**config.mk**
```make
export PLATFORM = ihp-sg13g2
export DESIGN_NAME = activation
export DESIGN_NICKNAME = d
export VERILOG_FILES = /design/src/rtl/activation.sv
export SDC_FILE = /design/constraint.sdc
export NUM_CORES = 1
export LEC_CHECK = 0
export ABC_CLOCK_PERIOD_IN_PS = 1100
export BUFFER_PORTS_ARGS = -buffer_cell sg13g2_buf_4
export CELL_PAD_IN_SITES_DETAIL_PLACEMENT = 1
export CELL_PAD_IN_SITES_GLOBAL_PLACEMENT = 1
export CORE_AREA = 35 35 124 127
export CTS_BUF_LIST = sg13g2_buf_16
export DETAILED_ROUTE_END_ITERATION = 8
export DIE_AREA = 0 0 159 162
export PLACE_DENSITY = 0.85
export SLEW_MARGIN = 25
export SYNTH_ARGS = -nofsm -noshare
export SYNTH_HDL_FRONTEND = slang
export SYNTH_SLANG_ARGS = --single-unit
```
**constraint.sdc**
```tcl
create_clock -name clock -period 1.1 [get_ports clock]
set_input_delay 0.11 -clock clock [delete_from_list [all_inputs] [get_ports clock]]
set_output_delay 0.11 -clock clock [all_outputs]
set_load 0.02 [all_outputs]
```
**src/rtl/activation.sv**
```systemverilog
// Elementwise activation with step / saturating-rectifier forward path and a
// derivative history FIFO that gates back-propagated errors.
module activation #(
   parameter int ARG_WIDTH = 16,
   parameter int RES_WIDTH = 8,
   parameter int ERR_WIDTH = 16,
   parameter int DEPTH     = 4,
   parameter int MODE      = 0
) (
   input  logic                 clock,
   input  logic                 reset,
   input  logic                 train,
   input  logic                 argument_valid,
   input  logic [ARG_WIDTH-1:0] argument_data,
   output logic                 argument_ready,
   output logic                 result_valid,
   output logic [RES_WIDTH-1:0] result_data,
   input  logic                 result_ready,
   input  logic                 error_valid,
   input  logic [ERR_WIDTH-1:0] error_data,
   output logic                 error_ready,
   output logic                 propagate_valid,
   output logic [ERR_WIDTH-1:0] propagate_data,
   input  logic                 propagate_ready
);

   localparam int PW = (DEPTH > 1) ? $clog2(DEPTH) : 1;
   localparam int CW = $clog2(DEPTH + 1);
   localparam logic [CW-1:0] FULL = CW'(DEPTH);
   localparam logic [PW-1:0] LAST = PW'(DEPTH - 1);
   localparam logic signed [ARG_WIDTH-1:0] LIMIT =
      {{(ARG_WIDTH-RES_WIDTH){1'b0}}, {RES_WIDTH{1'b1}}};

   logic signed [ARG_WIDTH-1:0] arg;
   logic                        arg_neg;
   logic                        arg_pos;
   logic [RES_WIDTH-1:0]        act;
   logic                        deriv;

   logic [DEPTH-1:0] hist;
   logic [PW-1:0]    wr_ptr;
   logic [PW-1:0]    rd_ptr;
   logic [CW-1:0]    count;
   logic             full;
   logic             empty;
   logic             arg_fire;
   logic             err_fire;
   logic             push;
   logic             pop;

   function automatic logic [PW-1:0] bump(input logic [PW-1:0] p);
      return (p == LAST) ? '0 : p + PW'(1);
   endfunction

   assign arg     = argument_data;
   assign arg_neg = arg[ARG_WIDTH-1];
   assign arg_pos = !arg_neg && (|arg);

   always_comb begin
      act   = '0;
      deriv = 1'b1;
      if (MODE == 0) begin
         act   = arg_neg ? '0 : '1;
         deriv = 1'b1;
      end else begin
         deriv = arg_pos;
         if (!arg_pos)
            act = '0;
         else if (arg > LIMIT)
            act = '1;
         else
            act = arg[RES_WIDTH-1:0];
      end
   end

   assign full  = (count == FULL);
   assign empty = (count == '0);

   // Readies fall with reset itself so nothing is accepted while it is held.
   assign argument_ready = !reset
                         && (!result_valid || result_ready)
                         && !(train && full);
   assign error_ready    = !reset && !empty
                         && (!propagate_valid || propagate_ready);

   assign arg_fire = argument_valid && argument_ready;
   assign err_fire = error_valid && error_ready;
   assign push     = arg_fire && train;
   assign pop      = err_fire;

   always_ff @(posedge clock or posedge reset) begin
      if (reset) begin
         result_valid <= 1'b0;
         result_data  <= '0;
      end else if (arg_fire) begin
         result_valid <= 1'b1;
         result_data  <= act;
      end else if (result_ready) begin
         result_valid <= 1'b0;
      end
   end

   always_ff @(posedge clock or posedge reset) begin
      if (reset) begin
         propagate_valid <= 1'b0;
         propagate_data  <= '0;
      end else if (err_fire) begin
         propagate_valid <= 1'b1;
         propagate_data  <= hist[rd_ptr] ? error_data : '0;
      end else if (propagate_ready) begin
         propagate_valid <= 1'b0;
      end
   end

   always_ff @(posedge clock or posedge reset) begin
      if (reset) begin
         hist   <= '0;
         wr_ptr <= '0;
         rd_ptr <= '0;
         count  <= '0;
      end else begin
         if (push) begin
            hist[wr_ptr] <= deriv;
            wr_ptr       <= bump(wr_ptr);
         end
         if (pop)
            rd_ptr <= bump(rd_ptr);
         case ({push, pop})
            2'b10:   count <= count + CW'(1);
            2'b01:   count <= count - CW'(1);
            default: count <= count;
         endcase
      end
   end

endmodule
```
# Word-level counts from Yosys, hierarchy flattened
# Index checks and enable logic that the tools add are counted.
dict set report word_totals {
  register_bits 37
  latch_bits 0
  ram_bits 0
  romBits 0
  in_bits 39
  out_inout_bits 28
  word_cells 54
  n_memories 0
}
dict set report op_classes {
  addsub 4
  mul 0
  n_div 0
  n_lt_le_gt_ge 3
  n_eq_ne 5
  shifts 0
  muxes 13
  n_bitwise 1
  reduce_logical 20
}
# operator n
set ops {}
lappend ops {{two-way mux 16 bit} 1}
lappend ops {{logical AND 1 bit} 9}
lappend ops {{two-way mux 8 bit} 1}
lappend ops {{== test 2 bit (second input constant)} 3}
lappend ops {{less-than comparator 2 x 3 -> 1 bit (second input constant)} 2}
lappend ops {{two-way mux 1 bit} 6}
lappend ops {{case mux 3 bit (2 select lines)} 1}
lappend ops {{nonzero test 2 bit} 3}
lappend ops {{logical NOT 1 bit} 5}
lappend ops {{adder 2 x 1 -> 2 bit (second input constant)} 2}
lappend ops {{two-way mux 2 bit} 2}
lappend ops {{OR 4 bit} 1}
lappend ops {{adder 3 x 1 -> 3 bit (second input constant)} 1}
lappend ops {{== test 3 bit (second input constant)} 1}
lappend ops {{logical NOT 3 bit} 1}
lappend ops {{subtractor 3 x 1 -> 3 bit (second input constant)} 1}
lappend ops {{binary-select mux 1 bit (select 2 bit)} 1}
lappend ops {{demux 1 bit (select 2 bit)} 1}
lappend ops {{== test 2 x 1 -> 1 bit (second input constant)} 1}
lappend ops {{>= comparator 2 x 1 -> 1 bit (second input constant)} 1}
lappend ops {{logical OR 1 bit} 2}

# Depth between registers and ports, before layout
# Gate-level depths: netlist of the first run.
dict set report logic_depth {
  ltp_word 8
  ltp_mapped 7
  mapped_depth_nobuf 4
}

# Worst setup path before layout of the first run
# No wires, ideal clock.
dict set report synth_path {
  path_kind {input to output}
  start {input port reset}
  end {output port argument_ready}
  arrival_ns 0.961
  path_slack_ns 0.029
  path_stages 3
  path_cell_list {inv_1 and2_1 nor2b_1}
}
dict set report synth_via {
  elab_chain_cells 3
}
# element line
set synth_lines {}
lappend synth_lines {{from (decl)} 11} ;# input logic reset,
lappend synth_lines {{logical NOT 1 bit (no line)} -}
lappend synth_lines {{logical AND 1 bit} 81} ;# && (!result_valid || result_ready)
lappend synth_lines {{logical AND 1 bit} 82} ;# && !(train && full);
lappend synth_lines {{to (decl)} 15} ;# output logic argument_ready,
# No other way between the ends.

# Final worst setup path of the first run
dict set report layout_path {
  start {register count[0]}
  end {register propagate_data[1]}
}
dict set report layout_via {
  elab_chain_cells 5
}
# element line
set layout_lines {}
lappend layout_lines {{from (decl)} 43} ;# logic [CW-1:0] count;
lappend layout_lines {{from (signal assigned)} 129} ;# 2'b10: count <= count + CW'(1);
lappend layout_lines {{from (signal assigned)} 130} ;# 2'b01: count <= count - CW'(1);
lappend layout_lines {{from (signal assigned)} 131} ;# default: count <= count;
lappend layout_lines {{logical NOT 3 bit} 77} ;# assign empty = (count == '0);
lappend layout_lines {{logical NOT 1 bit} 83} ;# assign error_ready = !reset && !empty
lappend layout_lines {{logical AND 1 bit} 83}
lappend layout_lines {{logical AND 1 bit} 84} ;# && (!propagate_valid || propagate_ready);
lappend layout_lines {{logical AND 1 bit} 87} ;# assign err_fire = error_valid && error_ready;
lappend layout_lines {{to (signal assigned)} 109} ;# propagate_data <= hist[rd_ptr] ? error_data : '0;
lappend layout_lines {{to (decl)} 23} ;# output logic [ERR_WIDTH-1:0] propagate_data,
# No other way between the ends.
# A chain may end at the register's enable or synchronous reset.

==> results of run 1 <==
==> worst register-to-register path: stages, from the launching register on <==
cell and delay, ps:
dfrbpq_1 210, nor3_2 60, or4_1 240, buf_8 100
buf_2 90, buf_2 100, o21ai_1 100
==> registers in the layout, indices dropped and copies added, names as in the netlist <==
signal	flops
propagate_data	16
propagate_valid	1
wr_ptr	2
rd_ptr	2
hist	4
result_valid	1
result_data	1
count	3
==> cell usage after synthesis <==
library cell / instances
or4_1: 1
a21o_1: 2
inv_1: 10
o21ai_1: 21
mux4_1: 1
nor2_1: 3
nand2_2: 1
dfrbpq_1: 30
buf_2: 3
buf_1: 7
xnor2_1: 4
nand4_1: 2
a221oi_1: 1
nor2b_1: 4
nand3b_1: 1
nand2b_1: 2
xor2_1: 3
buf_8: 2
nand3_1: 4
buf_4: 1
nand2_1: 33
and2_1: 1
nor3_1: 3
mux2_1: 2
==> power groups by stage <==
stage          sequential [mW]  combinational (mW)  clock, mW
4_1_cts                   2.27                1.40       1.62
5_1_grt                   2.31                1.49       1.66
6_report                  2.27                1.36       1.60
2_1_floorplan             2.42               0.500          0
3_3_place_gp              2.25                1.34          0
3_5_place_dp              2.27                1.39          0
==> how the worst max path moves through the flow <==
stage                        endpoint  slack (ps)
floorplan              argument_ready          30
global placement             count[2]         110
detailed placement           count[2]          40
CTS                          count[2]          30
global route        propagate_data[3]          10
finish              propagate_data[1]          70
==> metal layers <==
layer	part of all wire	global-route usage	vias up
Metal5	0	0	-
Metal1	-	-	622
Metal3	0.34	0.0448	11
Metal2	0.65	0.106	507
Metal4	0.0059	0	0
==> cell type report <==
cell class	count	area, sq um	share of cell area
clock buffer	9	408	0.109
clock inverter	2	10.9	0.00292
sequential	30	1470	0.395
timing repair buffer	71	918	0.246
inverter	10	54.4	0.0146
multi-input combinational	89	865	0.232
==> repair_timing <==
action / 4_1_cts / 5_1_grt
hold endpoints to repair: 0 / 0
setup buffers: 0 / 0
endpoints found under the setup margin: 0 / 6
resized for setup: 0 / 4
==> cell families (layout without fill, tap and decap cells) <==
logic type,Yosys count,in the layout,synth area share
compound gates,24,24,0.0915
xor+xnor,7,7,0.0403
buf+inv,23,92,0.0771
flops,30,30,0.584
mux,3,3,0.0295
simple gates,55,55,0.178
==> metrics by stage <==
step	total power [mW]	std cells	area [sq um]
floorplan	2.91	142	2520
global placement	3.58	200	3290
detailed placement	3.66	200	3290
CTS	5.29	211	3710
global route	5.46	211	3730
finish	5.23	211	3730
==> metrics.txt, run 1 <==
CP startpoint=count[0]; Total GRT Usage=0.0358; Clock transition at path regs=20 ps; Internal=3.95 mW; nets=250; Synth Warn #=1; initial DRC count=41; #FFs+latches synth=30; area share of the largest cell type after synthesis=0.584; WP depth=6; DRT Pass-1 Iters=4; Min-Delay Endpoint=propagate_data[11]; Switching Fraction=0.245; FF-to-FF Start=count[0]; Final Util=0.483; vias in the first global route=1277; max-fanout violation count=0; Min-Delay Path Class=input port to flip-flop; Arr. time, crit path=1050 ps; Max Cap Violations=0; Final setup viols=0; die height=162 um; core footprint=0.00772 sq mm; diode count=0; Core Rows=23; Synth cell types=24; Fmax=0.975 GHz; worst r2r dst=propagate_data[1]; area of the mapped netlist=0.00252 sq mm; chip width=159 um; DIE AREA=0.0258 sq mm; GPL Wtd Cong=0.506; gr ovfl total=0; largest net degree at the start of global routing=9; Ports=67; Cell Pwr Density=1400 mW/mm^2; Metal3 WL=2.26 mm; Seq/Total Area, Yosys=0.584; part of the cycle the worst path needs=0.932; routed length per instance=31.2 um; Metal2 WL=4.27 mm; Critical Path RT=1130 ps; clock skew=4.64 ps; cell taking the most area after synthesis=dfrbpq_1; CP Capture Type=flip-flop; WS Path Type=flip-flop to flip-flop; drt via density=5.40; CTS Buffer Depth=2; CP most frequent cell=buf_2; top cells by area, synth=dfrbpq_1 (58%), nand2_1 (9.5%), o21ai_1 (7.6%), xnor2_1 (2.3%), inv_1 (2.2%); CP top delay family=simple AND/OR/NAND/NOR gates; final count of hold timing violations=0; Tmin final=1030 ps; start point of the worst hold path=error_data[11]; Buf/Inv on CP=3; Clock Latency Late Sink=160 ps; syn avg cell area=17.7 sq um; Routed WL=6.58 mm; CP Max Fanout=8; Logic pwr share=0.260; first-pass GRT wire length=9.76 mm; Area Growth Syn to Fin=48.1%; dpl ws=41.7 ps; Peak VDD IR=7.45 mV; Worst slew margin=0.916; initial antenna violation count=0; post-route setup slack=74.5 ps; RSZ-0062 raised after global routing=no; share of power burned in registers=0.434; # hold bufs at CTS=0; CTS tree=built; setup tns final=0 ps; via count=1140; CP max stage cell=or4_1; clock sinks=30; Final Max Slew Viols=0; wire length on Metal4=39 um; WHS=120 ps; worst-margin pin slew=210 ps; leakage=263 nW; H-Tree Depth=3; Psw=1.28 mW; Port Buffer Count=51; FF-to-FF setup slack=70 ps; Cells after Synth=142; critical-path cell list=nor3_2 -> or4_1 -> buf_8 -> buf_2 -> buf_2 -> o21ai_1; clock buffer count from CTS=9; clock share of power=0.306; status=finished, final reports clean; well tap count=0; Initial Util=0.326; Syn Nets=181; Startpoint Class=flip-flop; Post-route DRC=0; commonest non-fill, non-tap cells in the layout=buf_4 (51), nand2_1 (33), dfrbpq_1 (29); clock root buffer=buf_16; filler instances=525; cells on worst reg2reg path=6; Hold Path Cell Cnt=3; commonest non-fill, non-tap cell in the layout=buf_4; share of layout cells above drive strength 1=0.351; detailed placement HPWL=5.44 mm; Final ANT Viol Nets=0; Max stage delay on crit path=240 ps
No activity file was read; power rests on OpenSTA's default activity.
==> inputs of run 2 (changes only) <==
--- a/config.mk
+++ b/config.mk
@@ -14,6 +14,7 @@
 export DETAILED_ROUTE_END_ITERATION = 8
 export DIE_AREA = 0 0 159 162
 export PLACE_DENSITY = 0.85
+export RECOVER_POWER = 100
 export SLEW_MARGIN = 25
 export SYNTH_ARGS = -nofsm -noshare
 export SYNTH_HDL_FRONTEND = slang
==> run 2 against run 1 <==
- first-iteration DRC count is 9.8% lower
- global-route usage stayed put
- routed wire length is 0.20% lower
- die area stayed put
- final cell count stayed put
- setup slack worse by 0.98 ps
- combinational power is 19% lower
- largest cell class unchanged
- largest power group unchanged
- highest routed layer unchanged
==> metrics.txt, run 2 (synthesis results as in run 1) <==
Ports=67; commonest non-fill, non-tap cell in the layout=buf_1; DRT Pass-1 Iters=4; RSZ-0062 raised after global routing=no; share of power burned in registers=0.454; Area Growth Syn to Fin=39.3%; Top reg by flops=propagate_data; CP Capture Type=flip-flop; Switching Fraction=0.254; Clock Latency Late Sink=160 ps; status=finished, final reports clean; Arr. time, crit path=1050 ps; Final setup viols=0; diode count=0; CTS tree=built; vias in the first global route=1277; routed length per instance=31.1 um; clock skew=3.74 ps; part of the cycle the worst path needs=0.933; largest net degree at the start of global routing=9; Critical Path RT=1130 ps; DIE AREA=0.0258 sq mm; Fmax=0.974 GHz; drt via density=5.45; clock sinks=30; setup tns final=0 ps; WHS=120 ps; max reg flops=16; Worst slew margin=0.903; chip width=159 um; CP Max Fanout=8; top flop regs=propagate_data x16, hist x4, count x3; Initial Util=0.326; clock buffer count from CTS=9; WS Path Type=flip-flop to flip-flop; # Post-CTS Setup Buffers=0; Clock transition at path regs=20 ps; Layout Cells excl Fill=211; Total GRT Usage=0.0358; via count=1150; Startpoint Class=flip-flop; Placed Instances=200; initial antenna violation count=0; initial DRC count=37; die height=162 um; commonest non-fill, non-tap cells in the layout=buf_1 (44), nand2_1 (33), dfrbpq_1 (29); Logic pwr share=0.222; well tap count=0; nets=250; Peak VDD IR=7.62 mV; max-fanout violation count=0; leakage=269 nW; Tmin final=1030 ps; post-route setup slack=73.5 ps; worst-margin pin slew=244 ps; clock share of power=0.324; Min-Delay Path Class=input port to flip-flop; Core Rows=23; share of layout cells above drive strength 1=0.190; detailed placement HPWL=5.44 mm; final count of hold timing violations=0; post_cts resized=0; Cell Pwr Density=1410 mW/mm^2; # hold bufs at CTS=0; dpl ws=41.7 ps; Internal=3.69 mW; Routed WL=6.56 mm; Final Max Slew Viols=0; Max Cap Violations=0; gr ovfl total=0; GPL Wtd Cong=0.506; CTS Buffer Depth=2; Final ANT Viol Nets=0; first-pass GRT wire length=9.76 mm; H-Tree Depth=3; clock root buffer=buf_16; Psw=1.26 mW; Final Util=0.455; Port Buffer Count=51; core footprint=0.00772 sq mm; Post-route DRC=0
==> run 2: area by class of cell <==
| cell class | instances | area, sq um |
|---|---|---|
| clock inverters | 2 | 10.9 |
| clock buffers | 9 | 408 |
| inverters | 10 | 54.4 |
| flip-flops and latches | 30 | 1470 |
| multi-input cells | 89 | 865 |
| repair buffers | 71 | 699 |
| fillers | 541 | 4210 |
==> run 2: worst paths after layout <==
| path | slack, ps | cells past startpoint | from | end |
|---|---|---|---|---|
| setup / recovery | 70 | 6 | count[0] | propagate_data[1] |
| hold / removal | 120 | 3 | error_data[11] | propagate_data[11] |
| setup reg to reg | 70 | 6 | count[0] | propagate_data[1] |
| hold reg to reg | 280 | 2 | propagate_data[12] | propagate_data[12] |
| max in group asynchronous | 200 | 4 | reset | propagate_data[8] |
| min in group asynchronous | 330 | 2 | reset | count[1] |
==> run 2: power groups by stage <==
stage,Combinational [mW],Clock (mW),Sequential [mW]
after floorplan,0.500,0,2.42
after global placement,1.34,0,2.25
after detailed placement,1.39,0,2.27
after CTS,1.40,1.62,2.27
after global routing,1.23,1.66,2.29
final,1.10,1.60,2.25
==> run 2: critical path, cell delays in order, from the launching register on <==
cell and delay (ps):
dfrbpq_1 210, nor3_2 60, or4_1 240, buf_8 100, buf_2 90, buf_2 100, o21ai_1 100
==> run 2: metal layers <==
metal	track usage	vias to the layer above	wire length, um
Metal3	0.0448	9	2280
Metal1	-	624	-
Metal5	0	-	0
Metal4	0	0	31
Metal2	0.106	517	4260
==> run 2: through the flow <==
step | area (sq um) | total power, mW
after floorplan | 2520 | 2.91
after global placement | 3290 | 3.58
after detailed placement | 3290 | 3.66
after CTS | 3710 | 5.29
after global routing | 3510 | 5.18
final | 3510 | 4.96
==> inputs of run 3 (changes only) <==
==> config.mk (replaced) <==
export PLATFORM = ihp-sg13g2
export DESIGN_NAME = activation
export DESIGN_NICKNAME = d
export VERILOG_FILES = /design/src/rtl/activation.sv
export SDC_FILE = /design/constraint.sdc
export NUM_CORES = 1
export LEC_CHECK = 0
export ABC_AREA = 1
export ABC_CLOCK_PERIOD_IN_PS = 1100
export BUFFER_PORTS_ARGS = -buffer_cell sg13g2_buf_4
export CELL_PAD_IN_SITES_DETAIL_PLACEMENT = 2
export CELL_PAD_IN_SITES_GLOBAL_PLACEMENT = 2
export CORE_AREA = 35 35 135 138
export CTS_BUF_LIST = sg13g2_buf_16
export DETAILED_ROUTE_END_ITERATION = 8
export DIE_AREA = 0 0 170 173
export PLACE_DENSITY = 0.84
export RECOVER_POWER = 100
export SLEW_MARGIN = 25
export SYNTH_ARGS = -nofsm -noshare
export SYNTH_HDL_FRONTEND = slang
export SYNTH_SLANG_ARGS = --single-unit
==> run 3 against run 2 <==
- fmax is 4.3% higher
- synthesized cell count is 9.2% higher
- sequential power hardly changed
- sequential share of layout area is 0.19 points lower
- routed wire length is 1.8% lower
- global-route usage is 0.53 points lower
- largest cell class unchanged
- count of clock-buffer cells in the layout stayed put
- first-iteration DRC count is 46% lower
- core utilization is 9.5 points lower
- highest routed layer unchanged
==> metrics.txt, run 3 <==
Peak VDD IR=10.2 mV; largest net degree at the start of global routing=9; commonest non-fill, non-tap cells in the layout=buf_1 (42), inv_1 (32), dfrbpq_1 (29); leakage=406 nW; Synth cell types=23; Seq/Total Area, Yosys=0.579; Total GRT Usage=0.0304; area share of the largest cell type after synthesis=0.579; Final ANT Viol Nets=0; diode count=0; synth cell count leaders=inv_1 (31), dfrbpq_1 (30), o21ai_1 (21); # hold bufs at CTS=0; GPL Wtd Cong=0.514; max reg flops=16; H-Tree Depth=3; initial DRC count=20; core footprint=0.00981 sq mm; area of the mapped netlist=0.00254 sq mm; Initial Util=0.259; CP Capture Type=flip-flop; routed length per instance=28.9 um; top_reg_cell synth=dfrbpq_1; CTS tree=built; worst-margin pin slew=254 ps; FF-to-FF setup slack=120 ps; post-route setup slack=116 ps; initial antenna violation count=0; Syn Nets=194; Layout Cells excl Fill=223; detailed placement HPWL=5.50 mm; top flop regs=propagate_data x16, hist x4, count x3; max-fanout violation count=0; gr ovfl total=0; Max Cap Violations=0; Post-route DRC=0; Ports=67; DRT Pass-1 Iters=4; Clock transition at path regs=20 ps; syn avg cell area=16.4 sq um; Placed Instances=211; Routed WL=6.44 mm; Startpoint Class=flip-flop; Final Max Slew Viols=0; Top reg by flops=propagate_data; drt via density=5.10; filler instances=707; chip width=170 um; share of layout cells above drive strength 1=0.220; status=finished, final reports clean; die height=173 um; clock buffer count from CTS=9; Critical Path RT=1130 ps; Final setup viols=0; commonest non-fill, non-tap cell in the layout=buf_1; Synth Warn #=1; clock root buffer=buf_16; WS Path Type=flip-flop to flip-flop; dpl ws=49.9 ps; clock sinks=30; nets=262; RSZ-0062 raised after global routing=no; CTS Buffer Depth=2; Tmin final=984 ps; Arr. time, crit path=1020 ps; Core Rows=26; Cells after Synth=155; CP Max Fanout=4; well tap count=0; vias in the first global route=1337; setup tns final=0 ps; top cells by area, synth=dfrbpq_1 (58%), o21ai_1 (7.5%), nand3_1 (7.1%), inv_1 (6.6%), nand2_1 (4.3%); most common cell in the synthesized netlist=inv_1; #FFs+latches synth=30; Port Buffer Count=51; Min-Delay Path Class=input port to flip-flop; Fmax=1.02 GHz; Cell Pwr Density=1430 mW/mm^2; DIE AREA=0.0294 sq mm; Area Growth Syn to Fin=38.8%; Clock Latency Late Sink=150 ps; final count of hold timing violations=0; via count=1137; cell taking the most area after synthesis=dfrbpq_1; first-pass GRT wire length=9.69 mm; part of the cycle the worst path needs=0.895; clock skew=0.908 ps; Worst slew margin=0.899
## run 3: layer usage
layer / wire [um] / vias up / track usage / part of all wire
Metal2: 3870 / 488 / 0.0811 / 0.60
Metal1: - / 647 / - / -
Metal3: 2560 / 2 / 0.0442 / 0.40
Metal4: 12 / 0 / 0 / 0.0019
Metal5: 0 / - / 0 / 0
## run 3: per-stage QoR
stage	hold slack, ps	power (mW)	utilization	cell area (sq um)
6_report	121	5.05	0.359	3530
3_5_place_dp	281	3.80	0.337	3310
4_1_cts	113	5.41	0.380	3720
2_1_floorplan	191	3.02	-	2550
3_3_place_gp	273	3.74	0.337	3310
5_1_grt	114	5.32	0.359	3530
## run 3: path summary, 6_finish.rpt
path	from	to	cells after the start
worst min-delay path	argument_data[15]	result_data[6]	2
max in group asynchronous	reset	propagate_data[9]	4
worst max register to register	count[1]	count[2]	7
min in group asynchronous	reset	propagate_data[13]	2
worst min register to register	hist[2]	hist[2]	2
worst max-delay path	count[1]	count[2]	7
## run 3: what timing repair did
action                                  CTS  global route
resized for setup                         0             5
endpoints found under the setup margin    0            12
setup buffers                             0             1
endpoints found under the hold margin     0             0
## run 3: area by class of cell
cell class / count / area [sq um] / area share
multi-input cells: 80 / 767 / 0.218
clock inverters: 2 / 10.9 / 0.00309
clock buffers: 9 / 408 / 0.116
inverters: 33 / 192 / 0.0546
flip-flops and latches: 30 / 1470 / 0.417
repair buffers: 69 / 675 / 0.191
## run 3: cell families (layout without fill, tap and decap cells)
| group | after synthesis | count (layout) | share of synthesized area |
|---|---|---|---|
| and+or+nand+nor | 47 | 47 | 0.161 |
| buffers and inverters | 45 | 113 | 0.122 |
| DFF | 30 | 30 | 0.579 |
| AOI/OAI and AO/OA | 26 | 26 | 0.0971 |
| xor gates and xnor gates | 6 | 6 | 0.0343 |
| muxes | 1 | 1 | 0.00714 |
## run 3: critical path, stage by stage (launching register included)
cell and delay, ps:
dfrbpq_1 210, nor2_2 90, nand2_2 60, nand3_1 80, buf_1 150, nand4_1 130
nand2_1 60, xnor2_1 80
## run 3: where the power goes
group | switching (mW) | internal (mW)
combinational | 0.766 | 0.452
sequential | 0.166 | 2.08
clock | 0.398 | 1.19
